File: config.mk
export PLATFORM = asap7
export DESIGN_NAME = ppu_scan_sequencer
export DESIGN_NICKNAME = d
export VERILOG_FILES = /design/src/rtl/ppu_scan_sequencer.sv
export SDC_FILE = /design/constraint.sdc
export NUM_CORES = 1
export LEC_CHECK = 0
export BUFFER_PORTS_ARGS = -buffer_cell BUFx2_ASAP7_75t_R
export CAP_MARGIN = 40
export CORE_UTILIZATION = 54
export CORNER = TC
export DETAILED_ROUTE_END_ITERATION = 7
export MAX_ROUTING_LAYER = M5
export PLACE_DENSITY = 0.81
export SLEW_MARGIN = 20
export SYNTH_ARGS = -nofsm -noshare
export SYNTH_HDL_FRONTEND = slang
export SYNTH_SLANG_ARGS = --single-unit
File: constraint.sdc
# times in ps, capacitances in fF
create_clock -name clk -period 314 [get_ports clk]
set_input_delay 47.1 -clock clk [delete_from_list [all_inputs] [get_ports clk]]
set_output_delay 47.1 -clock clk [all_outputs]
set_load 2 [all_outputs]
File: src/rtl/ppu_scan_sequencer.sv
// Raster timing and fetch sequencer for the PPU: dot/scanline counters,
// vblank/NMI source, odd-frame dot skip and background/sprite fetch strobes.
module ppu_scan_sequencer #(
   parameter int unsigned LINE_CYCLES = 341,
   parameter int unsigned VIS_LINES   = 240,
   parameter int unsigned POST_LINES  = 1,
   parameter int unsigned VBL_LINES   = 20,
   parameter int unsigned ODD_SKIP    = 1,
   parameter int unsigned EXT_TRIGGER = 0
) (
   input  logic       clk,
   input  logic       rst,
   input  logic       rend_en,
   input  logic       new_frame,
   output logic [8:0] cycle,
   output logic [8:0] scan,
   output logic       prerender,
   output logic       vis_line,
   output logic       vblank,
   output logic       vblank_set,
   output logic       odd_frame,
   output logic       px_en,
   output logic       fetch_nt,
   output logic       fetch_at,
   output logic       fetch_pat0,
   output logic       fetch_pat1,
   output logic       load_sr,
   output logic       inc_cx,
   output logic       inc_y,
   output logic       copy_x,
   output logic       copy_y,
   output logic       sp_eval,
   output logic       load_sp_sr
);

   localparam logic [8:0] PRE_LINE  = 9'h1FF;
   localparam logic [8:0] LAST_CYC  = 9'(LINE_CYCLES - 1);
   localparam logic [8:0] SKIP_CYC  = 9'(LINE_CYCLES - 2);
   localparam logic [8:0] LAST_LINE = 9'(VIS_LINES + POST_LINES + VBL_LINES - 1);
   localparam logic [8:0] VBL_LINE  = 9'(VIS_LINES + POST_LINES);
   localparam logic [8:0] VIS_END   = 9'(VIS_LINES);

   logic       rline;
   logic       fwin;
   logic [8:0] cyc_m1;
   logic [2:0] phase;
   logic       skip_now;

   assign prerender = (scan == PRE_LINE);
   assign vis_line  = (scan < VIS_END);
   assign skip_now  = (ODD_SKIP != 0) && prerender && odd_frame && rend_en && (cycle == SKIP_CYC);

   // Dot/line counters with external restart, odd-frame skip and frame wrap/hold
   always_ff @(posedge clk) begin
      if (rst) begin
         cycle     <= 9'd0;
         scan      <= PRE_LINE;
         odd_frame <= 1'b0;
      end else if ((EXT_TRIGGER != 0) && new_frame) begin
         cycle <= 9'd0;
         scan  <= PRE_LINE;
      end else if (skip_now) begin
         cycle     <= 9'd0;
         scan      <= 9'd0;
         odd_frame <= ~odd_frame;
      end else if (cycle == LAST_CYC) begin
         cycle <= 9'd0;
         if (prerender) begin
            scan      <= 9'd0;
            odd_frame <= ~odd_frame;
         end else if (scan == LAST_LINE) begin
            if (EXT_TRIGGER == 0) scan <= PRE_LINE;
         end else begin
            scan <= scan + 9'd1;
         end
      end else begin
         cycle <= cycle + 9'd1;
      end
   end

   // Vblank flag and one-cycle NMI source pulse, decoded from the state being left
   always_ff @(posedge clk) begin
      if (rst) begin
         vblank     <= 1'b0;
         vblank_set <= 1'b0;
      end else begin
         vblank_set <= 1'b0;
         if ((scan == VBL_LINE) && (cycle == 9'd0)) begin
            vblank     <= 1'b1;
            vblank_set <= 1'b1;
         end else if (prerender && (cycle == 9'd0)) begin
            vblank <= 1'b0;
         end
      end
   end

   // Fetch, loopy-v and sprite strobes decoded from the registered position
   always_comb begin
      rline      = (prerender | vis_line) & rend_en;
      cyc_m1     = cycle - 9'd1;
      phase      = cyc_m1[2:0];
      fwin       = ((cycle >= 9'd1) && (cycle <= 9'd256)) ||
                   ((cycle >= 9'd321) && (cycle <= 9'd336));
      fetch_nt   = rline & fwin & (phase == 3'd0);
      fetch_at   = rline & fwin & (phase == 3'd2);
      fetch_pat0 = rline & fwin & (phase == 3'd4);
      fetch_pat1 = rline & fwin & (phase == 3'd6);
      inc_cx     = rline & fwin & (phase == 3'd7);
      load_sr    = rline & (phase == 3'd0) &
                   (((cycle >= 9'd9) && (cycle <= 9'd257)) ||
                    ((cycle >= 9'd329) && (cycle <= 9'd337)));
      inc_y      = rline & (cycle == 9'd256);
      copy_x     = rline & (cycle == 9'd257);
      copy_y     = prerender & rend_en & (cycle >= 9'd280) & (cycle <= 9'd304);
      sp_eval    = rline & (cycle >= 9'd257) & (cycle <= 9'd320);
      load_sp_sr = vis_line & rend_en & (cycle == 9'd320);
      px_en      = vis_line & (cycle >= 9'd1) & (cycle <= 9'd256);
   end

endmodule

After elaboration in Yosys (flattened, before gate mapping)
Cells that the tools add are included.

Input port bits: 4. Register bits after elaboration: 21. Output and inout bits: 35.

Equal/unequal tests: 12. Add/sub/neg operators: 3. Bitwise logic cells: 22. Muxes and demuxes: 10. Order comparisons: 13. Reductions and logical operators: 18.

Operators with widths (count): equality test 9 bit (second input constant) (7); less-or-equal comparator 9 bit (second input constant) (6); greater-or-equal comparator 9 bit (second input constant) (4); 2-to-1 mux 9 bit (4); AND 1 bit (20); adder 9 x 1 -> 9 bit (second input constant) (2); equality test 3 bit (second input constant) (3); equality test 9 x 8 -> 1 bit (second input constant) (1); greater-or-equal comparator 9 x 1 -> 1 bit (second input constant) (1); greater-or-equal comparator 9 x 4 -> 1 bit (second input constant) (1); logical AND 1 bit (9); zero test 9 bit (1); < comparator 9 x 8 -> 1 bit (second input constant) (1); 2-to-1 mux 1 bit (6); nonzero test 2 bit (3); equality test 3 x 2 -> 1 bit (second input constant) (1); zero test 3 bit (1); OR reduction 3 bit (1); subtractor 3 x 1 -> 3 bit (second input constant) (1); logical OR 1 bit (2); AND reduction 2 bit (1); inverter 1 bit (1); bitwise OR 1 bit (1).

Logic depth before layout (Yosys ltp)
Gate-level depths: netlist (run 1).

Depth in word-level cells: 6. Depth in mapped cells: 7. Gate-level depth less buffers: 6.

Least setup slack after synthesis (run 1)
Ideal clock, no wire load.

Path kind: register to output. Start: register scan[2]. End: output port fetch_pat0. Slack: 5.9 ps. Data arrival time: 261.0 ps. Cell stages (with the launch flop): 7. Path through: DFFHQNx1 OR4x1 OR3x1 INVx2 OAI21x1 AOI21x1 AND4x1.

Cells in the longest elaborated chain, start to end: 5. Elaborated cells on any way between the ends: 6.

RTL lines: from (decl) (RTL line 16) `output logic [8:0] scan,`; from (signal assigned) (RTL line 74) `scan <= scan + 9'd1;`; equality test 9 bit (RTL line 49) `assign prerender = (scan == PRE_LINE);`; via prerender (RTL line 17) `output logic prerender,`; bitwise OR 1 bit (RTL line 99) `rline = (prerender | vis_line) & rend_en;`; AND 1 bit (RTL line 99); AND 1 bit (2 in series) (RTL line 106) `fetch_pat0 = rline & fwin & (phase == 3'd4);`; to (decl) (RTL line 25) `output logic fetch_pat0,`.

The timed path passes the listed nets, and every way through them passes these cells.

Worst setup path in the final report (run 1)
Start: register cycle[3]. End: output port fetch_pat0.

Cells in the longest elaborated chain, start to end: 5. Elaborated cells on any way between the ends: 9.

RTL lines: from (decl) (RTL line 15) `output logic [8:0] cycle,`; from (signal assigned) (RTL line 77) `cycle <= cycle + 9'd1;`; greater-or-equal comparator 9 x 1 -> 1 bit (tied with other cells) (RTL line 102) `fwin = ((cycle >= 9'd1) && (cycle <= 9'd256)) ||`; logical AND 1 bit (on tied branches) (RTL line 102, 103); logical OR 1 bit * (RTL line 102); AND 1 bit * (2 in series) (RTL line 106).

Every way passes the cells marked *; elsewhere a longest branch is shown, timed or not.

==> results of run 1 <==
[power by group through the flow]
stage	registers, W	clock network [W]	logic (W)
floorplan	0.0000833	0	0.0000189
global placement	0.0000836	0	0.0000230
detailed placement	0.0000836	0	0.0000232
CTS	0.0000802	0.0000374	0.0000265
global route	0.0000801	0.0000400	0.0000287
finish	0.0000802	0.0000377	0.0000276
[synthesized netlist by cell type (3+ instances only)]
cell      number  area, µm²
AND2x2        14      1.225
AND3x1        16      1.400
AND4x1         9     0.9185
AND5x1         3     0.3499
AO21x1        14      1.225
BUFx2          6     0.4374
BUFx3          5     0.4374
DFFHQNx1      21      6.124
INVx1         26      1.137
NOR2x1         9     0.7873
OA211x2        4     0.4666
OAI21x1        6     0.6998
OR2x2          5     0.4374
OR3x1         11     0.9623
OR4x1          4     0.4082
XNOR2x2        6     0.9623
[cell usage in the layout (no fill, tap or decap), types with 7 or more instances in the layout]
cell,instances
INVx1,26
AND2x2,13
DFFHQNx1,21
BUFx3,39
NOR2x1,9
AND3x1,16
BUFx6f,7
OR3x1,11
AND4x1,9
BUFx2,29
AO21x1,14
[metrics by stage]
| step | cells | util, % |
|---|---|---|
| after floorplan | 181 | - |
| after global placement | 272 | 70.10 |
| after detailed placement | 272 | 70.10 |
| after CTS | 283 | 73.52 |
| after global routing | 287 | 75.28 |
| final | 287 | 75.28 |
[critical path: cells and delay by family, from the launching register on]
family | cells | cell delay (ps)
compound gates | 1 | 26
xor+xnor | 1 | 37
buf+inv | 1 | 20
flops | 1 | 68
simple gates | 3 | 117
[worst paths after layout]
path,end,slack [ps]
min,scan[8],24
min reg2reg,vblank,74
max reg2reg,scan[3],12
max,fetch_pat0,-50
[cell families (layout without fill, tap and decap cells)]
group / after synthesis / count (layout) / synth area share (%)
and+or+nand+nor: 78 / 78 / 34.97
buffers and inverters: 41 / 103 / 11.70
AOI/OAI and AO/OA: 34 / 34 / 18.50
DFF: 21 / 21 / 29.43
xor gates and xnor gates: 7 / 7 / 5.396
[what timing repair did]
action | CTS | global route
cloned | 0 | 0
setup buffers | 7 | 4
setup endpoints to repair | 11 | 12
hold buffers | 0 | 0
gates resized for setup | 15 | 5
pin swaps | 17 | 8
[final cells by class]
| class | instances | area [µm²] |
|---|---|---|
| clock buffer | 4 | 0.2916 |
| fill | 193 | 9.040 |
| inverter | 28 | 1.268 |
| multi-input combinational | 119 | 12.31 |
| sequential | 21 | 6.124 |
| tap | 44 | 1.283 |
| timing repair buffer | 71 | 6.255 |
[per-layer routing]
| layer | GRT usage (%) | vias up | routed length (µm) |
|---|---|---|---|
| M1 | - | 743 | - |
| M2 | 19.97 | 949 | 183 |
| M3 | 18.02 | 125 | 231 |
| M4 | 2.211 | 23 | 47 |
| M5 | 3.028 | 0 | 15 |
| M6 | - | 0 | 0 |
| M7 | - | - | 0 |
[flip-flops by register name, indices dropped and copies added (netlist names)]
| register | cells |
|---|---|
| odd_frame | 1 |
| vblank | 1 |
| scan | 9 |
| vblank_set | 1 |
| cycle | 9 |
==> results.toml, run 1 <==
[layout]
nNetsFinal = 248
antenna_cells = 0
fin_area_um2 = 27.53
drive_above_1_share_pct = 47.33
syn2layout_area_growth_pct = 32.30

[floorplanning]
std_cell_rows = 22
die-area_um2 = 67.35
dieHeight_um = 8.207
design.portCount = 39
fp.coreArea_um2 = 36.57
initial_core_util_pct = 56.90
die_w_um = 8.207

[setup_path]
crit_path_start_kind = "flop"
critPathRequiredTime_ps = 267
arrival_ps = 317
cp_slowest_cell = "DFFHQNx1"
max_stage_delay_ps = 68
crit_path_frequent_cell = "AND4x1"
worstPathCellList = "AND4x1, XNOR2x2, OR4x1, AOI21x1, AND4x1, BUFx3"
r2r_cells = 7
cp-startpoint = "cycle[3]"
cp-end-kind = "output pin"
r2r-start = "cycle[1]"
critPathKind = "flop to output pin"
crit_path_max_fanout = 5

[placement]
routabilityCongestion = 0.5592
portBuffers = 37
placed_cell_area_um2 = 25.63
post-place-ws_ps = 9.514
dp_hpwl_um = 361.9

[status]
violations = "negative setup slack"
status = "finished, violations left"

[drt]
drc_errors = 0
drt_iter0_drc = 48
drt_first_pass_iters = 4
vias = 1840
detail_route.wl_per_cell_um = 1.666
wl_um = 478
viasPerCell = 6.411
final_antenna_net_count = 0

[pwr]
seqPwrFrac_pct = 55.1
power_w = 0.0001455
clockPowerShare_pct = 25.9
power.density_nw_per_um2 = 5284
swShare_pct = 26.73
power_frac_comb_pct = 19.0
p_int_w = 0.0001065
cellLeakagePower_nw = 32.81
ir_worst_vdd_mv = 2.040
p_sw_w = 0.00003888

[clocking]
cts_max_path_buffers = 2
cts_tree = "done"
htreeDepth = 1
cts_made_buffers = 3
path_clk_slew_ps = 37
root_buffer = "BUFx2"
clock_latency_ps = 48
cts.sinks = 21

[synthesis]
synthesis.area_um2 = 20.81
synthArstFlopShare_pct = 0
yosysUniqueCellTypes = 32
avgSynthCellArea_um2 = 0.1150
synth-seq-area-share_pct = 29.43
synth_ff_type = "DFFHQNx1"
synthCells = 181
ys_seq_elements = 21
yosysWarnings = 1
synth_nets = 185

[timing]
whs_ps = 24.30
max-slew-margin-rel_pct = 78.78
hold_viol_final = 0
setup_tns_ps = -341.5
setup_slack_ps = -49.86
tightestPinTransition_ps = 67.92
rsz0062_at_grt = "yes"
fin_crit_sh_pct = 115.9
finalSetupViolations = 12
fin_skew_ps = 3.678
fmaxAchievable_ghz = 2.748
slew_violations = 0
finalCriticalPeriod_ps = 363.9

[global_route]
grt_max_degree = 13
gr-total-overflow = 0
grt_pass1_vias = 1742
grt_pass1_wl_um = 777
grt_usage_pct = 11.59

[job]
drv_cap = 0

[hold_path]
min-delay-path-class = "input port to flop"
worstHoldPathCells = 2
min_from = "rst"
(Power assumes the default switching activity.)
==> run 2: changes to the inputs <==
CORE_ASPECT_RATIO = 1.75   (was unset)
==> run 2 against run 1 <==
Net effect:
- fmax increased by 0.35%
- final cell count increased by 5.9%
- design area increased by 1.8%
- combinational power decreased by 4%
- utilization decreased by 0.78 points
- critical path depth unchanged
- via count decreased by 0.87%
- clock skew increased by 2.2 ps
- the flow still finishes with violations (negative setup slack)
- clock power increased by 29%
- non-clock buffer count increased by 1
==> results.toml, run 2 (synthesis results as in run 1) <==
[layout]
layout_common_cells = "BUFx3, BUFx2, INVx1, DFFHQNx1, AND3x1"
top_regs = "cycle: 9 flops, scan: 9 flops"
drive_above_1_share_pct = 47.54
syn2layout_area_growth_pct = 34.69
utilization_pct = 74.50
mostFrequentLayoutCell = "BUFx3"
num-fill-cells = 202
antenna_cells = 0
nNetsFinal = 249

[hold_path]
hold_end = "scan[8]"
worstHoldPathCells = 2
min-delay-path-class = "input port to flop"
min_from = "rst"

[drt]
viasPerCell = 6.000
vias = 1824
wl_um = 473
final_antenna_net_count = 0
drc_errors = 0
drt_iter0_drc = 49
detail_route.wl_per_cell_um = 1.556
drt_first_pass_iters = 3

[floorplanning]
initial_core_util_pct = 55.31
dieHeight_um = 10.21
die_w_um = 6.692
design.portCount = 39
die-area_um2 = 68.33
std_cell_rows = 30
fp.coreArea_um2 = 37.62

[timing]
max-slew-margin-rel_pct = 78.16
fin_skew_ps = 5.926
finalSetupViolations = 11
setup_tns_ps = -341.1
finalCriticalPeriod_ps = 362.6
fmaxAchievable_ghz = 2.758
fin_crit_sh_pct = 115.5
rsz0062_at_grt = "yes"
hold_viol_final = 0
slew_violations = 0
tightestPinTransition_ps = 69.89
setup_slack_ps = -48.60

[clocking]
htreeDepth = 1
cts_made_buffers = 3
clock_latency_ps = 50
cts_max_path_buffers = 2
cts_hold_buf = 0
path_clk_slew_ps = 41
cts.sinks = 21
root_buffer = "BUFx2"
cts_tree = "done"

[setup_path]
cp-end-kind = "output pin"
crit_path_start_kind = "flop"
critPathKind = "flop to output pin"
crit_path_frequent_cell = "AND4x1"
path_delay_family = "simple AND/OR/NAND/NOR gates"
r2r-start = "cycle[1]"
cp-startpoint = "cycle[2]"
max_stage_delay_ps = 68
critPathRequiredTime_ps = 267
r2r-end = "scan[3]"
r2r_cells = 7
r2r_slack_ps = 9
worstPathCellList = "AND4x1, XNOR2x2, OR4x1, AOI21x1, AND4x1, BUFx3"
crit_buf_inv = 1
cp_slowest_cell = "DFFHQNx1"
arrival_ps = 316
crit_path_max_fanout = 5

[global_route]
grt_pass1_vias = 1836
grt_usage_pct = 11.66
gr-total-overflow = 0
grt_pass1_wl_um = 770
grt_max_degree = 13

[pwr]
ir_worst_vdd_mv = 2.291
power.density_nw_per_um2 = 5547
cellLeakagePower_nw = 32.70

[status]
status = "finished, violations left"
violations = "negative setup slack"

[placement]
routabilityCongestion = 0.5921
dp_hpwl_um = 368.5
portBuffers = 37

[job]
drv_cap = 0
[run 2: cell types whose count changed in the layout (fill, tap and decap cells not counted)]
cell,delta
BUFx10,+1
BUFx6f,-3
BUFx3,+3
[run 2: worst max path at each step]
stage / to / slack [ps] / depth (start not counted)
2_1_floorplan: fetch_pat0 / 6 / 6
3_3_place_gp: fetch_pat0 / 7 / 6
3_5_place_dp: fetch_pat0 / 5 / 6
4_1_cts: fetch_pat0 / -46 / 6
5_1_grt: fetch_pat0 / -56 / 6
6_report: fetch_pat0 / -49 / 6
[run 2: worst reg2reg max path: cells and delay by family (launching register included)]
family	cells	stage delay [ps]
compound gates	3	110
buf+inv	2	49
flops	1	66
simple gates	2	67
[run 2: per-layer routing]
layer / vias to the layer above / wire [µm] / track usage [%]
M7: - / 0 / -
M3: 117 / 258 / 20.32
M5: 0 / 35 / 5.171
M4: 36 / 35 / 2.417
M2: 926 / 144 / 15.23
M1: 745 / - / -
M6: 0 / 0 / -
[run 2: cell type report]
cell class	count	area (µm²)	share of cell area, %
well taps	60	1.750	6.243
flip-flops and latches	21	6.124	21.85
multi-input cells	119	12.31	43.91
clock buffers	4	0.4228	1.509
inverters	28	1.268	4.527
repair buffers	72	6.153	21.96
[run 2: what timing repair did]
item | 4_1_cts | 5_1_grt
setup endpoints to repair | 10 | 13
pin swaps | 13 | 4
resized for setup | 13 | 3
endpoints found under the hold margin | 0 | 0
setup buffers | 11 | 1
[run 2: report_power, final]
| group | switching (W) | leakage [nW] | internal [W] |
|---|---|---|---|
| sequential | 0.000000821 | 4.55 | 0.0000794 |
| clock | 0.0000255 | 0.512 | 0.0000232 |
| combinational | 0.0000131 | 27.6 | 0.0000134 |
| total | 0.0000394 | 32.7 | 0.000116 |
[run 2: through the flow]
stage	power [W]	hold WS (ps)	instance area, µm²	setup WS [ps]	cells
after floorplan	0.0001021	72.09	20.81	5.941	181
after global placement	0.0001060	74.30	26.10	7.033	288
after detailed placement	0.0001063	74.69	26.10	5.171	288
after CTS	0.0001561	23.34	27.76	-46.48	303
after global routing	0.0001598	22.92	28.02	-55.80	304
final	0.0001555	24.49	28.02	-48.60	304
